<file path="src/rtl/adder_pipe_pkg.sv">
// Shared types and elaboration helpers for the pipelined add/subtract unit.
package adder_pipe_pkg;

    typedef enum logic {
        OP_ADD = 1'b0,
        OP_SUB = 1'b1
    } op_e;

    function automatic int chunk_w(input int width, input int stages);
        return width / stages;
    endfunction

    // Operands must split into equal, non-empty chunks.
    function automatic bit width_ok(input int width, input int stages);
        return (stages >= 1) && (stages <= width) && ((width % stages) == 0);
    endfunction

endpackage

</file>
<file path="src/rtl/adder_pipe_n_if.sv">
// Operand/result handshake bundle for adder_pipe_n; master drives operands, slave is the unit.
interface adder_pipe_n_if #(
    parameter int WIDTH = 8
);
    logic             in_valid;
    logic             in_ready;
    logic [WIDTH-1:0] a;
    logic [WIDTH-1:0] b;
    logic             cin;
    logic             sub;
    logic             out_valid;
    logic             out_ready;
    logic [WIDTH-1:0] sum;
    logic             cout;
    logic             ovf;
    logic             zero;

    modport master (
        output in_valid, a, b, cin, sub, out_ready,
        input  in_ready, out_valid, sum, cout, ovf, zero
    );

    modport slave (
        input  in_valid, a, b, cin, sub, out_ready,
        output in_ready, out_valid, sum, cout, ovf, zero
    );
endinterface

</file>
<file path="src/rtl/adder_chunk.sv">
// C-bit combinational adder slice used by every pipeline stage.
module adder_chunk #(
    parameter int C = 4
) (
    input  logic [C-1:0] a,
    input  logic [C-1:0] b,
    input  logic         cin,
    output logic [C-1:0] s,
    output logic         co
);
    logic [C:0] t_s;

    assign t_s = {1'b0, a} + {1'b0, b} + {{C{1'b0}}, cin};
    assign s   = t_s[C-1:0];
    assign co  = t_s[C];
endmodule

</file>
<file path="src/rtl/adder_pipe_n.sv">
// Pipelined add/subtract unit: WIDTH-bit operands split over STAGES chunk stages, carry ripples one stage per cycle.
// Optional macro ADDER_PIPE_SAT_EN clamps signed-overflowing results to signed max/min.
module adder_pipe_n
    import adder_pipe_pkg::*;
#(
    parameter int WIDTH  = 8,
    parameter int STAGES = 2
) (
    input  logic          clk,
    input  logic          rst,
    adder_pipe_n_if.slave bus
);
    localparam int C    = chunk_w(WIDTH, STAGES);
    localparam int MSB  = WIDTH - 1;
    localparam int LAST = STAGES - 1;
    localparam logic [WIDTH-1:0] SMAX = {1'b0, {(WIDTH-1){1'b1}}};
    localparam logic [WIDTH-1:0] SMIN = {1'b1, {(WIDTH-1){1'b0}}};

    if (!width_ok(WIDTH, STAGES)) begin : gen_bad_cfg
        $error("adder_pipe_n: WIDTH must be a multiple of STAGES with 1 <= STAGES <= WIDTH");
    end

    // Stage boundary k feeds stage k; boundary 0 is the operand port.
    logic [STAGES-1:0][WIDTH-1:0] a_p_s;
    logic [STAGES-1:0][WIDTH-1:0] b_p_s;
    logic [STAGES-1:0][WIDTH-1:0] res_p_s;
    logic [STAGES-1:0]            sub_p_s;
    logic [STAGES-1:0]            c_p_s;
    logic [STAGES-1:0]            v_p_s;
    logic [STAGES:0]              load_s;

    assign a_p_s[0]       = bus.a;
    assign b_p_s[0]       = bus.b;
    assign res_p_s[0]     = {WIDTH{1'b0}};
    assign sub_p_s[0]     = (op_e'(bus.sub) == OP_SUB);
    assign c_p_s[0]       = bus.cin ^ sub_p_s[0];
    assign v_p_s[0]       = bus.in_valid;
    assign load_s[STAGES] = bus.out_ready;
    assign bus.in_ready   = load_s[0];

    for (genvar k = 0; k < STAGES; k++) begin : gen_stage
        logic [C-1:0]     b_eff_s;
        logic [C-1:0]     s_s;
        logic             co_s;
        logic [WIDTH-1:0] res_s;

        assign b_eff_s = b_p_s[k][k*C +: C] ^ {C{sub_p_s[k]}};

        adder_chunk #(.C(C)) u_chunk (
            .a   (a_p_s[k][k*C +: C]),
            .b   (b_eff_s),
            .cin (c_p_s[k]),
            .s   (s_s),
            .co  (co_s)
        );

        // Splice this stage's chunk into the partial result carried from below.
        always_comb begin
            res_s          = res_p_s[k];
            res_s[k*C +: C] = s_s;
        end

        if (k < LAST) begin : gen_mid
            logic [WIDTH-1:0] a_r;
            logic [WIDTH-1:0] b_r;
            logic [WIDTH-1:0] res_r;
            logic             sub_r;
            logic             c_r;
            logic             v_r;

            assign load_s[k] = !v_r || load_s[k+1];

            // Intermediate stage register: data only moves with a valid beat.
            always_ff @(posedge clk) begin
                if (rst) begin
                    v_r   <= 1'b0;
                    a_r   <= {WIDTH{1'b0}};
                    b_r   <= {WIDTH{1'b0}};
                    res_r <= {WIDTH{1'b0}};
                    sub_r <= 1'b0;
                    c_r   <= 1'b0;
                end else if (load_s[k]) begin
                    v_r <= v_p_s[k];
                    if (v_p_s[k]) begin
                        a_r   <= a_p_s[k];
                        b_r   <= b_p_s[k];
                        res_r <= res_s;
                        sub_r <= sub_p_s[k];
                        c_r   <= co_s;
                    end
                end
            end

            assign a_p_s[k+1]   = a_r;
            assign b_p_s[k+1]   = b_r;
            assign res_p_s[k+1] = res_r;
            assign sub_p_s[k+1] = sub_r;
            assign c_p_s[k+1]   = c_r;
            assign v_p_s[k+1]   = v_r;
        end else begin : gen_last
            logic             ovf_s;
            logic [WIDTH-1:0] sum_s;

            assign load_s[k] = !bus.out_valid || load_s[k+1];

            // Signed overflow and optional clamp, ahead of the output register.
            always_comb begin
                ovf_s = (a_p_s[k][MSB] == b_eff_s[C-1]) && (res_s[MSB] != a_p_s[k][MSB]);
`ifdef ADDER_PIPE_SAT_EN
                if (ovf_s) begin
                    sum_s = a_p_s[k][MSB] ? SMIN : SMAX;
                end else begin
                    sum_s = res_s;
                end
`else
                sum_s = res_s;
`endif
            end

            // Output register: holds its beat while the consumer stalls.
            always_ff @(posedge clk) begin
                if (rst) begin
                    bus.out_valid <= 1'b0;
                    bus.sum       <= {WIDTH{1'b0}};
                    bus.cout      <= 1'b0;
                    bus.ovf       <= 1'b0;
                    bus.zero      <= 1'b0;
                end else if (load_s[k]) begin
                    bus.out_valid <= v_p_s[k];
                    if (v_p_s[k]) begin
                        bus.sum  <= sum_s;
                        bus.cout <= co_s;
                        bus.ovf  <= ovf_s;
                        bus.zero <= (sum_s == {WIDTH{1'b0}});
                    end
                end
            end
        end
    end
endmodule

</file>
<file path="src/flat_wrapper.sv">
// flat-port wrapper written by rule: the top's interface ports become plain ports
module adder_pipe_n_flat import adder_pipe_pkg::*;
#(
    parameter int WIDTH  = 8,
    parameter int STAGES = 2
)
  (clk, rst, bus_in_valid, bus_a, bus_b, bus_cin, bus_sub, bus_out_ready, bus_in_ready, bus_out_valid, bus_sum, bus_cout, bus_ovf, bus_zero);
  adder_pipe_n_if #(.WIDTH(WIDTH)) bus_i ();
  input  logic clk;
  input  logic rst;
  input wire logic [$bits(bus_i.in_valid)-1:0] bus_in_valid;
  input wire logic [$bits(bus_i.a)-1:0] bus_a;
  input wire logic [$bits(bus_i.b)-1:0] bus_b;
  input wire logic [$bits(bus_i.cin)-1:0] bus_cin;
  input wire logic [$bits(bus_i.sub)-1:0] bus_sub;
  input wire logic [$bits(bus_i.out_ready)-1:0] bus_out_ready;
  output wire logic [$bits(bus_i.in_ready)-1:0] bus_in_ready;
  output wire logic [$bits(bus_i.out_valid)-1:0] bus_out_valid;
  output wire logic [$bits(bus_i.sum)-1:0] bus_sum;
  output wire logic [$bits(bus_i.cout)-1:0] bus_cout;
  output wire logic [$bits(bus_i.ovf)-1:0] bus_ovf;
  output wire logic [$bits(bus_i.zero)-1:0] bus_zero;
  assign bus_i.in_valid = bus_in_valid;
  assign bus_i.a = bus_a;
  assign bus_i.b = bus_b;
  assign bus_i.cin = bus_cin;
  assign bus_i.sub = bus_sub;
  assign bus_i.out_ready = bus_out_ready;
  assign bus_in_ready = bus_i.in_ready;
  assign bus_out_valid = bus_i.out_valid;
  assign bus_sum = bus_i.sum;
  assign bus_cout = bus_i.cout;
  assign bus_ovf = bus_i.ovf;
  assign bus_zero = bus_i.zero;
  adder_pipe_n #(.WIDTH(WIDTH), .STAGES(STAGES)) u_core (.clk(clk), .rst(rst), .bus(bus_i));
endmodule
</file>
<file path="config.mk">
export PLATFORM = ihp-sg13g2
export DESIGN_NAME = adder_pipe_n_flat
export DESIGN_NICKNAME = d
export VERILOG_FILES = /design/src/rtl/adder_pipe_pkg.sv /design/src/rtl/adder_pipe_n_if.sv /design/src/rtl/adder_chunk.sv /design/src/rtl/adder_pipe_n.sv /design/src/flat_wrapper.sv
export SDC_FILE = /design/constraint.sdc
export NUM_CORES = 1
export LEC_CHECK = 0
export BUFFER_PORTS_ARGS = -buffer_cell sg13g2_buf_4
export CAP_MARGIN = 20
export CORE_MARGIN = 20
export CORE_UTILIZATION = 40
export CTS_BUF_LIST = sg13g2_buf_8 sg13g2_buf_16
export DETAILED_ROUTE_END_ITERATION = 8
export PLACE_DENSITY = 0.68
export SLEW_MARGIN = 20
export SYNTH_ARGS = -nofsm -noshare
export SYNTH_HDL_FRONTEND = slang
export SYNTH_SLANG_ARGS = --single-unit
</file>
<file path="constraint.sdc">
create_clock -name clk -period 1.5 [get_ports clk]
set_clock_uncertainty 0.05 [all_clocks]
set_input_delay 0.3 -clock clk [delete_from_list [all_inputs] [get_ports clk]]
set_output_delay 0.3 -clock clk [all_outputs]
set_load 0.01 [all_outputs]
</file>
After elaboration in Yosys (flattened, before gate mapping)
Cells that the tools add are included.
{"block": "totals", "reg_bits": 35, "output_inout_bits": 13}
{"block": "classes", "n_addsub": 4, "n_eq_ne": 2, "bitwise": 3, "n_reduce_logical": 8}
{"op": "4-bit by 4-bit adder with 5-bit output", "count": 2}
{"op": "5-bit by 1-bit adder with 5-bit output", "count": 2}
{"op": "8-bit logical NOT", "count": 1}
{"op": "4-bit XOR", "count": 2}
{"op": "2-bit AND reduction", "count": 2}
{"op": "1-bit logical NOT", "count": 2}
{"op": "1-bit logical OR", "count": 2}
{"op": "1-bit equality test", "count": 1}
{"op": "1-bit logical AND", "count": 1}
{"op": "1-bit inequality test", "count": 1}
{"op": "1-bit XOR", "count": 1}

Longest topological paths before layout
Gate-level depths: netlist of run 1.
{"block": "logic_depth", "depth_word": 5, "ltp_mapped": 7, "ltp_nobuf": 6}

Hierarchy
From an unflattened synthesis of run 1, not the netlist that was laid out.
{"block": "hier_totals", "hier_cells": 178, "hier_area_um2": 2892.1}
{"mod": "adder_pipe_n", "instances": 1, "cells_per_inst": 136, "area_each_um2": 2405.9}
{"mod": "adder_chunk", "instances": 2, "cells_per_inst": 21, "area_each_um2": 243.1}

Worst setup path before layout of run 1
No wires, ideal clock.
{"block": "synth_path", "path_type": "reg-to-reg", "start": "reg u_core.gen_stage[0].gen_mid.sub_r", "end": "reg u_core.bus.ovf (netlist name)", "setup_time_ps": 124, "t_arrival_ps": 1024, "t_required_ps": 1326, "path_slack_ps": 302, "path_stages_with_launch": 8, "path_buffers": 1, "synth_period_minus_slack_ps": 1198, "path_cell_list": "dfrbpq_1 -> buf_16 -> and2_1 -> nor4_2 -> nor4_2 -> nor3_2 -> mux2_1 -> a21oi_1"}
{"block": "synth_between", "elab_chain_cells": 5}
{"item": "from (decl)", "line": "adder_pipe_n.sv:67", "text": "logic sub_r;"}
{"item": "from (signal assigned)", "line": "adder_pipe_n.sv:88", "text": "sub_r <= sub_p_s[k];"}
{"item": "4-bit XOR *", "line": "adder_pipe_n.sv:47", "text": "assign b_eff_s = b_p_s[k][k*C +: C] ^ {C{sub_p_s[k]}};"}
{"item": "4-bit by 4-bit adder with 5-bit output", "line": "adder_chunk.sv:13", "text": "assign t_s = {1'b0, a} + {1'b0, b} + {{C{1'b0}}, cin};"}
{"item": "5-bit by 1-bit adder with 5-bit output", "line": "adder_chunk.sv:13"}
{"item": "1-bit inequality test", "line": "adder_pipe_n.sv:108", "text": "ovf_s = (a_p_s[k][MSB] == b_eff_s[C-1]) && (res_s[MSB] != a_p_s[k][MSB]);"}
{"item": "1-bit logical AND *", "line": "adder_pipe_n.sv:108"}
Mark *: on every way between the ends. The rest lies on a longest branch, timed or not.
A chain may end at the register's enable or synchronous reset.

Final worst setup path of run 1
{"block": "layout_path", "start": "reg u_core.gen_stage[0].gen_mid.b_r[5]", "end": "reg u_core.bus.ovf (netlist name)"}
{"block": "layout_between", "elab_chain_cells": 5}
{"item": "from (decl)", "line": "adder_pipe_n.sv:65", "text": "logic [WIDTH-1:0] b_r;"}
{"item": "from (signal assigned)", "line": "adder_pipe_n.sv:78", "text": "b_r <= {WIDTH{1'b0}};"}
{"item": "from (signal assigned)", "line": "adder_pipe_n.sv:86", "text": "b_r <= b_p_s[k];"}
{"item": "4-bit XOR", "line": "adder_pipe_n.sv:47"}
{"item": "4-bit by 4-bit adder with 5-bit output", "line": "adder_chunk.sv:13"}
{"item": "5-bit by 1-bit adder with 5-bit output", "line": "adder_chunk.sv:13"}
{"item": "1-bit inequality test", "line": "adder_pipe_n.sv:108"}
{"item": "1-bit logical AND", "line": "adder_pipe_n.sv:108"}
No other way between the ends.

==> metrics.cfg, run 1 <==
[yosys]
synth_warnings=1
avgSynthCellArea_um2=14.60
ys_types=28
synthesis.area_mm2=0.003197
syn_inst=219
ys_seq_area_share_pct=41.37
ys_seq_elements=27

[power]
swShare_pct=18.73
p_int_uw=1406
p_switching_uw=324.3
pwr-share-comb_pct=14.9
power_frac_clock_pct=24.2
max-vdd-ir-drop_mv=6.097
leakagePower_uw=0.2295
powerDensity_mw_per_mm2=433.1
pwr-share-seq_pct=60.9

[cts]
path_clk_slew_ns=0.03
ctsResizeCount=0
numCtsBuffers=5
h-tree-depth=2
insertion_delay_ns=0.14
cts_sinks=27
root_buffer=buf_8
clk_path_buf_depth=2
cts_hold_buf=0
postCtsSetupRepairBufs=0
cts_tree=built

[global_route]
grt_pass1_vias=1623
antenna_found_initial=0
grt_max_degree=9
grt_pass1_wl_um=9360
gr-total-overflow=0
grt_usage_pct=5.011

[floorplanning]
rows=22
io_pins=35
die_area_mm2=0.01674
coreArea_mm2=0.007385
n_tap_cell=0
die_height_um=129.4
start_util_pct=43.29
fp.dieW_um=129.4

[sta]
drv_fanout=0
min_period_over_period_pct=87.53
rsz0062_at_grt=false
fin_crit_ns=1.313
setup_viol=0
final.setup.tns_ns=0
tightest_slew_ns=0.2774
fmax_ghz=0.7616
maxSlewHeadroom_pct=88.94
hold_viol_final=0
slew_viol_final=0

[worst_setup_path]
crit_required_ns=1.47
critical_path.top_delay_family=simple AND/OR/NAND/NOR gates
crit_buf_inv=0
cp-end-kind=register
max_stage_delay_ns=0.23
crit_path_start_kind=register
path_common_cell=nor4_2
crit_fanout=7
crit_type=reg -> reg
cp_slowest_cell=dfrbpq_1
path_cells=nor2b_1 > nor4_2 > nor4_2 > nor3_2 > mux2_1 > a21oi_1
cp.arrival_ns=1.28

[outcome]
outcome=completed

[layout]
antennaDiodeCount=0
area_growth_pct=25.03
finalNetCount=312
final_util_pct=54.13
finalNonFillerCells=289
drive_above_1_share_pct=15.92

[routing]
totalWireLength_um=5599
drt_first_iter_violations=75
first_pass_iters=4
postRouteAntennaNets=0
avgRoutedWirePerCell_um=19.37
route.vias.total=1542
drc_errors=0
avgViaCountPerCell=5.336

[job]
drv_cap=0

[placed_design]
dp_cells=283
portBuffers=34
hpwl_um=4626
gp_congestion=0.5073

[hold_path]
hold_path_class=reg -> reg

## sequential cells by signal (all words and copies together) (netlist names)
signal	count
u_core.bus.cout	1
u_core.gen_stage.gen_mid.res_r	4
u_core.gen_stage.gen_mid.sub_r	1
u_core.bus.zero	1
u_core.gen_stage.gen_mid.v_r	1
u_core.bus.ovf	1
u_core.bus.sum	8
u_core.gen_stage.gen_mid.a_r	4
u_core.gen_stage.gen_mid.b_r	4
u_core.bus.out_valid	1
u_core.gen_stage.gen_mid.c_r	1
## metrics by stage
step | power (uW) | area (um2) | hold slack, ns | worst slack [ns]
final | 1731 | 3997 | 0.2403 | 0.1870
after global routing | 1806 | 3997 | 0.2589 | 0.07070
after CTS | 1744 | 3997 | 0.2434 | 0.1793
after detailed placement | 1323 | 3874 | 0.2348 | 0.1910
after global placement | 1319 | 3874 | 0.2337 | 0.2172
after floorplan | 1231 | 3386 | 0.2278 | 0.3021
## cells in the mapped netlist (all sizes together)
cell type | instances | area, um2
nand2 | 42 | 304.8
dfrbpq | 27 | 1323
a21oi | 23 | 208.7
nor2 | 17 | 123.4
o21ai | 15 | 136.1
xnor2 | 14 | 203.2
buf | 8 | 96.16
nor2b | 8 | 72.58
inv | 7 | 38.10
nand3 | 7 | 63.50
and2 | 6 | 54.43
nor3 | 6 | 61.69
nand2b | 5 | 45.36
nand3b | 5 | 63.50
nor4 | 5 | 87.09
or2 | 5 | 45.36
xor2 | 5 | 72.58
mux2 | 4 | 74.39
a221oi | 3 | 43.55
a22oi | 3 | 32.55
a21o | 1 | 12.70
or3 | 1 | 12.70
or4 | 1 | 14.52
tiehi | 1 | 7.258
## placed cells by master (no fill, tap or decap), types with 2 or more instances in the layout
cell type / n
inv_1: 8
nand3_1: 7
a22oi_1: 3
or2_1: 5
and2_1: 6
buf_2: 2
buf_1: 10
nor4_1: 2
tiehi: 27
nor2_1: 17
nand3b_1: 5
a21oi_1: 23
buf_8: 5
o21ai_1: 15
xnor2_1: 14
nor3_1: 5
nand2b_1: 5
a221oi_1: 3
xor2_1: 5
nor2b_1: 8
mux2_1: 3
buf_4: 34
nor4_2: 3
dfrbpq_1: 27
nand2_1: 42
## power groups by stage
stage	Sequential, uW	Combinational, uW	Clock, uW
2_1_floorplan	1060	171	0
3_3_place_gp	1060	256	0
3_5_place_dp	1060	259	0
4_1_cts	1050	260	429
5_1_grt	1060	290	458
6_report	1050	258	418
## area by class of cell
type,instances,area (um2)
fillers,446,3387
multi-input cells,176,1733
flip-flops and latches,27,1323
repair buffers,46,584.2
tie cells,27,196.0
clock buffers,5,117.9
inverters,7,38.10
clock inverters,1,5.443
## worst min-delay path: cells and delay by family, from the launching register on
| family | cells | cell delay [ns] |
|---|---|---|
| compound gates | 1 | 0.04 |
| simple gates | 1 | 0.04 |
| flops | 1 | 0.18 |
## logic make-up after synthesis
logic type      Yosys count  share of synthesized area (%)
compound gates           45                          13.56
xor+xnor                 19                          8.627
buf+inv                  15                          4.200
flops                    27                          41.37
mux                       4                          2.327
other cells               1                         0.2270
simple gates            108                          29.68
## metal layers
layer / wire length [um] / vias to the layer above / share of wire, % / track usage [%]
Metal4: 54 / 0 / 0.96 / 0
Metal1: - / 874 / - / -
Metal3: 2321 / 14 / 41 / 7.578
Metal2: 3223 / 654 / 58 / 13.12
Metal5: 0 / - / 0 / 0
## path summary, 6_finish.rpt
path,end,start,cells after the start,slack [ns]
max reg2reg,u_core.bus.ovf,u_core.gen_stage[0].gen_mid.b_r[5],6,0.19
min,u_core.bus.zero,u_core.bus.zero,2,0.24
max,u_core.bus.ovf,u_core.gen_stage[0].gen_mid.b_r[5],6,0.19
min reg2reg,u_core.bus.zero,u_core.bus.zero,2,0.24
(Power assumes the default switching activity.)
==> run 2, diff against run 1 <==
--- a/config.mk
+++ b/config.mk
@@ -7,11 +7,13 @@
 export LEC_CHECK = 0
 export BUFFER_PORTS_ARGS = -buffer_cell sg13g2_buf_4
 export CAP_MARGIN = 20
+export CELL_PAD_IN_SITES_DETAIL_PLACEMENT = 1
+export CELL_PAD_IN_SITES_GLOBAL_PLACEMENT = 1
 export CORE_MARGIN = 20
 export CORE_UTILIZATION = 40
 export CTS_BUF_LIST = sg13g2_buf_8 sg13g2_buf_16
 export DETAILED_ROUTE_END_ITERATION = 8
-export PLACE_DENSITY = 0.68
+export PLACE_DENSITY = 0.82
 export SLEW_MARGIN = 20
 export SYNTH_ARGS = -nofsm -noshare
 export SYNTH_HDL_FRONTEND = slang
==> run 2 against run 1 <==
Net effect:
- register-to-register slack got worse by 0.04 ns
- wire length rose by 15%
- sequential power barely moved
- final cell count fell by 0.35%
- clock-buffer cell count did not move
- worst setup slack got worse by 0.037 ns
- highest routed layer unchanged
- non-clock buffer count fell by 1
- clock power barely moved
- largest cell class unchanged
- die area did not move
- critical path depth rose by 1
- via count rose by 4.3%
==> metrics.cfg, run 2 (synthesis gave the netlist of run 1 again) <==
[layout]
antennaDiodeCount=0
layout_commonest_cell=nand2_1
largest_register_ff_count=8
finalNetCount=311
final_area_mm2=0.004003
top_register=u_core.bus.sum
area_growth_pct=25.20
layout_common_cells=nand2_1, buf_4, dfrbpq_1, tiehi, a21oi_1
final_util_pct=54.20
drive_above_1_share_pct=15.63

[routing]
route.vias.total=1608
postRouteAntennaNets=0
avgRoutedWirePerCell_um=22.41
drc_errors=0
wl_metal4_um=67
first_pass_iters=4
wl_metal3_um=2615
wl_metal2_um=3772
totalWireLength_um=6455
avgViaCountPerCell=5.583
drt_first_iter_violations=61

[worst_setup_path]
cp_slowest_cell=dfrbpq_1
cp-end-kind=register
max_stage_delay_ns=0.27
crit_buf_inv=1
cp.arrival_ns=1.32
critical_path.top_delay_family=XOR/XNOR gates
crit_type=reg -> reg
crit_required_ns=1.47
path_common_cell=xnor2_1
path_cells=buf_1 > xnor2_1 > xnor2_1 > nand3b_1 > nor2_1 > a221oi_1 > o21ai_1
crit_path_start_kind=register
crit_fanout=7

[sta]
slew_viol_final=0
rsz0062_at_grt=false
fin_ws_ns=0.1498
drv_fanout=0
final.setup.tns_ns=0
maxSlewHeadroom_pct=88.57
setup_viol=0
fin_crit_ns=1.350
tightest_slew_ns=0.2866
hold_viol_final=0
min_period_over_period_pct=90.02
fmax_ghz=0.7406

[cts]
root_buffer=buf_8
insertion_delay_ns=0.14
clk_path_buf_depth=2
h-tree-depth=2
cts_tree=built
path_clk_slew_ns=0.03
numCtsBuffers=5
postCtsSetupRepairBufs=0
cts_sinks=27
ctsResizeCount=0
cts_hold_buf=0

[floorplanning]
die_area_mm2=0.01674
coreArea_mm2=0.007385
rows=22
start_util_pct=43.29
io_pins=35
die_height_um=129.4
n_tap_cell=0
fp.dieW_um=129.4

[job]
drv_cap=0

[placed_design]
gp_congestion=0.4897
portBuffers=34
hpwl_um=5367
pre_cts_ws_ns=0.1465
post_dp_cell_area_mm2=0.003879

[global_route]
grt_usage_pct=5.695
gr-total-overflow=0
grt_max_degree=9
grt_pass1_vias=1708
antenna_found_initial=0
grt_pass1_wl_um=10520

[hold_path]
hold_path_class=reg -> reg

[power]
max-vdd-ir-drop_mv=3.614
leakagePower_uw=0.2041
powerDensity_mw_per_mm2=435.5

[outcome]
outcome=completed

[run 2: cell types whose count changed in the layout (fill, tap and decap cells not counted)]
| cell | previous run | this run |
|---|---|---|
| buf_2 | 2 | 0 |
| buf_8 | 5 | 6 |
[run 2: final timing paths]
check | start | endpoint | slack, ns | cells past startpoint
max | u_core.gen_stage[0].gen_mid.sub_r | u_core.bus.zero | 0.15 | 7
min reg2reg | u_core.bus.sum[7] | u_core.bus.sum[7] | 0.24 | 2
min | u_core.bus.sum[7] | u_core.bus.sum[7] | 0.24 | 2
max reg2reg | u_core.gen_stage[0].gen_mid.sub_r | u_core.bus.zero | 0.15 | 7
[run 2: layout make-up]
cell class	count	area (um2)
tie cells	27	196.0
multi-input cells	176	1733
repair buffers	45	589.7
flip-flops and latches	27	1323
inverters	7	38.10
fillers	528	3382
clock inverters	1	5.443
clock buffers	5	117.9
[run 2: tightest hold or removal path: cells and delay by family (launching register included)]
kind | cells | cell delay (ns)
AOI/OAI and AO/OA | 1 | 0.05
and+or+nand+nor | 1 | 0.04
DFF | 1 | 0.18
[run 2: layer usage]
metal	vias to the layer above	part of all wire [%]	GRT usage (%)
Metal1	870	-	-
Metal2	732	58	15.40
Metal3	6	41	8.235
Metal4	0	1.0	0
Metal5	-	0	0
[run 2: power breakdown]
group | switching (uW) | internal (uW)
registers | 27.3 | 1030
logic | 139 | 130
clock network | 169 | 248
[run 2: stage by stage]
stage	total power, uW	hold slack, ns	instances
floorplan	1231	0.2278	245
global placement	1324	0.2351	282
detailed placement	1334	0.2374	282
CTS	1757	0.2447	288
global route	1817	0.2451	288
finish	1743	0.2421	288
==> run 3, diff against run 2 <==
--- a/config.mk
+++ b/config.mk
@@ -13,6 +13,7 @@
 export CORE_UTILIZATION = 40
 export CTS_BUF_LIST = sg13g2_buf_8 sg13g2_buf_16
 export DETAILED_ROUTE_END_ITERATION = 8
+export GPL_TIMING_DRIVEN = 0
 export PLACE_DENSITY = 0.82
 export SLEW_MARGIN = 20
 export SYNTH_ARGS = -nofsm -noshare
==> run 3 against run 2 <==
Net effect:
- power increased by 0.96%
- worst hold slack got worse by 0.0020 ns
- sequential share of layout area decreased by 0.92 points
- first-iteration DRC count increased by 3.3%
- via count increased by 0.50%
- clock-buffer cell count unchanged
- die area unchanged
- critical path type unchanged
- sequential power about the same
- maximum frequency decreased by 6.4%
- wire length increased by 4.0%
- largest cell class unchanged
- clock power increased by 1%
==> metrics.cfg, run 3 (synthesis gave the netlist of run 1 again) <==
[outcome]
outcome=completed

[floorplanning]
rows=22
start_util_pct=43.29
die_area_mm2=0.01674
die_height_um=129.4
n_tap_cell=0
fp.dieW_um=129.4
coreArea_mm2=0.007385
io_pins=35

[worst_setup_path]
cp-end-kind=register
path_cells=buf_16 > buf_4 > and2_1 > nor4_2 > buf_2 > nor4_2 > nor3_2 > mux2_1 > a21oi_1
crit_path_start_kind=register
crit_required_ns=1.47
crit_type=reg -> reg
cp.arrival_ns=1.41
crit_fanout=8
path_common_cell=nor4_2
max_stage_delay_ns=0.20
cp_slowest_cell=dfrbpq_1

[routing]
first_pass_iters=4
avgViaCountPerCell=5.441
postRouteAntennaNets=0
avgRoutedWirePerCell_um=22.61
drt_first_iter_violations=63
drc_errors=0
route.vias.total=1616
totalWireLength_um=6714

[power]
pwr-share-comb_pct=16.0
powerDensity_mw_per_mm2=427.5
pwr-share-seq_pct=60.0
power_frac_clock_pct=24.0
max-vdd-ir-drop_mv=5.193
p_switching_uw=344.0
swShare_pct=19.54
p_int_uw=1416
leakagePower_uw=0.1999

[cts]
h-tree-depth=2
cts_hold_buf=0
cts_sinks=27
root_buffer=buf_8
insertion_delay_ns=0.14
numCtsBuffers=5
cts_tree=built
clk_path_buf_depth=2
path_clk_slew_ns=0.03

[placed_design]
dp_cells=288
post_dp_cell_area_mm2=0.003945
portBuffers=34
gp_congestion=0.4867
hpwl_um=5468

[layout]
drive_above_1_share_pct=16.50
layout_commonest_cell=nand2_1
nFillCells=519
antennaDiodeCount=0
top_register=u_core.bus.sum
final_util_pct=55.75
layout_common_cells=nand2_1, buf_4, dfrbpq_1, tiehi, a21oi_1
largest_register_ff_count=8
finalNonFillerCells=297
area_growth_pct=28.77
final_area_mm2=0.004117
finalNetCount=320

[sta]
hold-worst-slack_ns=0.2401
fmax_ghz=0.6934
setup_viol=0
slew_viol_final=0
min_period_over_period_pct=96.14
tightest_slew_ns=0.2626
drv_fanout=0
fin_crit_ns=1.442
maxSlewHeadroom_pct=89.53
hold_viol_final=0
final.setup.tns_ns=0

[global_route]
antenna_found_initial=0
grt_pass1_wl_um=10560
grt_usage_pct=5.620
gr-total-overflow=0
grt_pass1_vias=1708
grt_max_degree=9

[job]
drv_cap=0

[hold_path]
hold_path_class=reg -> reg

-- run 3: critical path, delay by kind of cell, from the launching register on --
kind | cells | cell delay [ns]
buffers and inverters | 3 | 0.32
muxes | 1 | 0.20
AOI/OAI and AO/OA | 1 | 0.07
DFF | 1 | 0.20
and+or+nand+nor | 4 | 0.49
-- run 3: worst paths after layout --
kind / start / slack (ns) / cells after the start / to
setup reg to reg: u_core.gen_stage[0].gen_mid.sub_r / 0.06 / 9 / u_core.bus.ovf
hold reg to reg: u_core.bus.zero / 0.24 / 2 / u_core.bus.zero
hold / removal: u_core.bus.zero / 0.24 / 2 / u_core.bus.zero
setup / recovery: u_core.gen_stage[0].gen_mid.sub_r / 0.06 / 9 / u_core.bus.ovf
-- run 3: power groups by stage --
stage / sequential, uW / clock (uW) / combinational [uW]
after global routing: 1060 / 460 / 312
after CTS: 1060 / 430 / 278
final: 1060 / 423 / 282
after global placement: 1060 / 0 / 263
after floorplan: 1060 / 0 / 171
after detailed placement: 1060 / 0 / 276
-- run 3: repair_timing --
action	CTS	global route
setup endpoints to repair	3	3
pin swaps	0	5
setup buffers	0	3
resized for setup	1	3
-- run 3: area by class of cell --
type / count / area [um2] / area share, %
clock inverter: 1 / 5.443 / 0.1322
clock buffer: 5 / 117.9 / 2.865
inverter: 7 / 38.10 / 0.9255
timing repair buffer: 46 / 589.7 / 14.32
multi-input combinational: 176 / 1751 / 42.53
sequential: 27 / 1323 / 32.13
buffer: 8 / 96.16 / 2.336
tie: 27 / 196.0 / 4.760
-- run 3: routing by layer --
metal | vias up | part of all wire (%) | global-route usage (%) | routed length (um)
Metal5 | - | 0 | 0 | 0
Metal3 | 8 | 41 | 8.388 | 2740
Metal4 | 0 | 0.80 | 0 | 54
Metal1 | 889 | - | - | -
Metal2 | 719 | 58 | 14.86 | 3919
-- run 3: stage by stage --
step           power, uW  setup slack, ns
6_report            1760          0.05784
3_5_place_dp        1341         -0.03711
4_1_cts             1763          0.03683
2_1_floorplan       1231           0.3021
5_1_grt             1831         -0.01663
3_3_place_gp        1326           0.1282
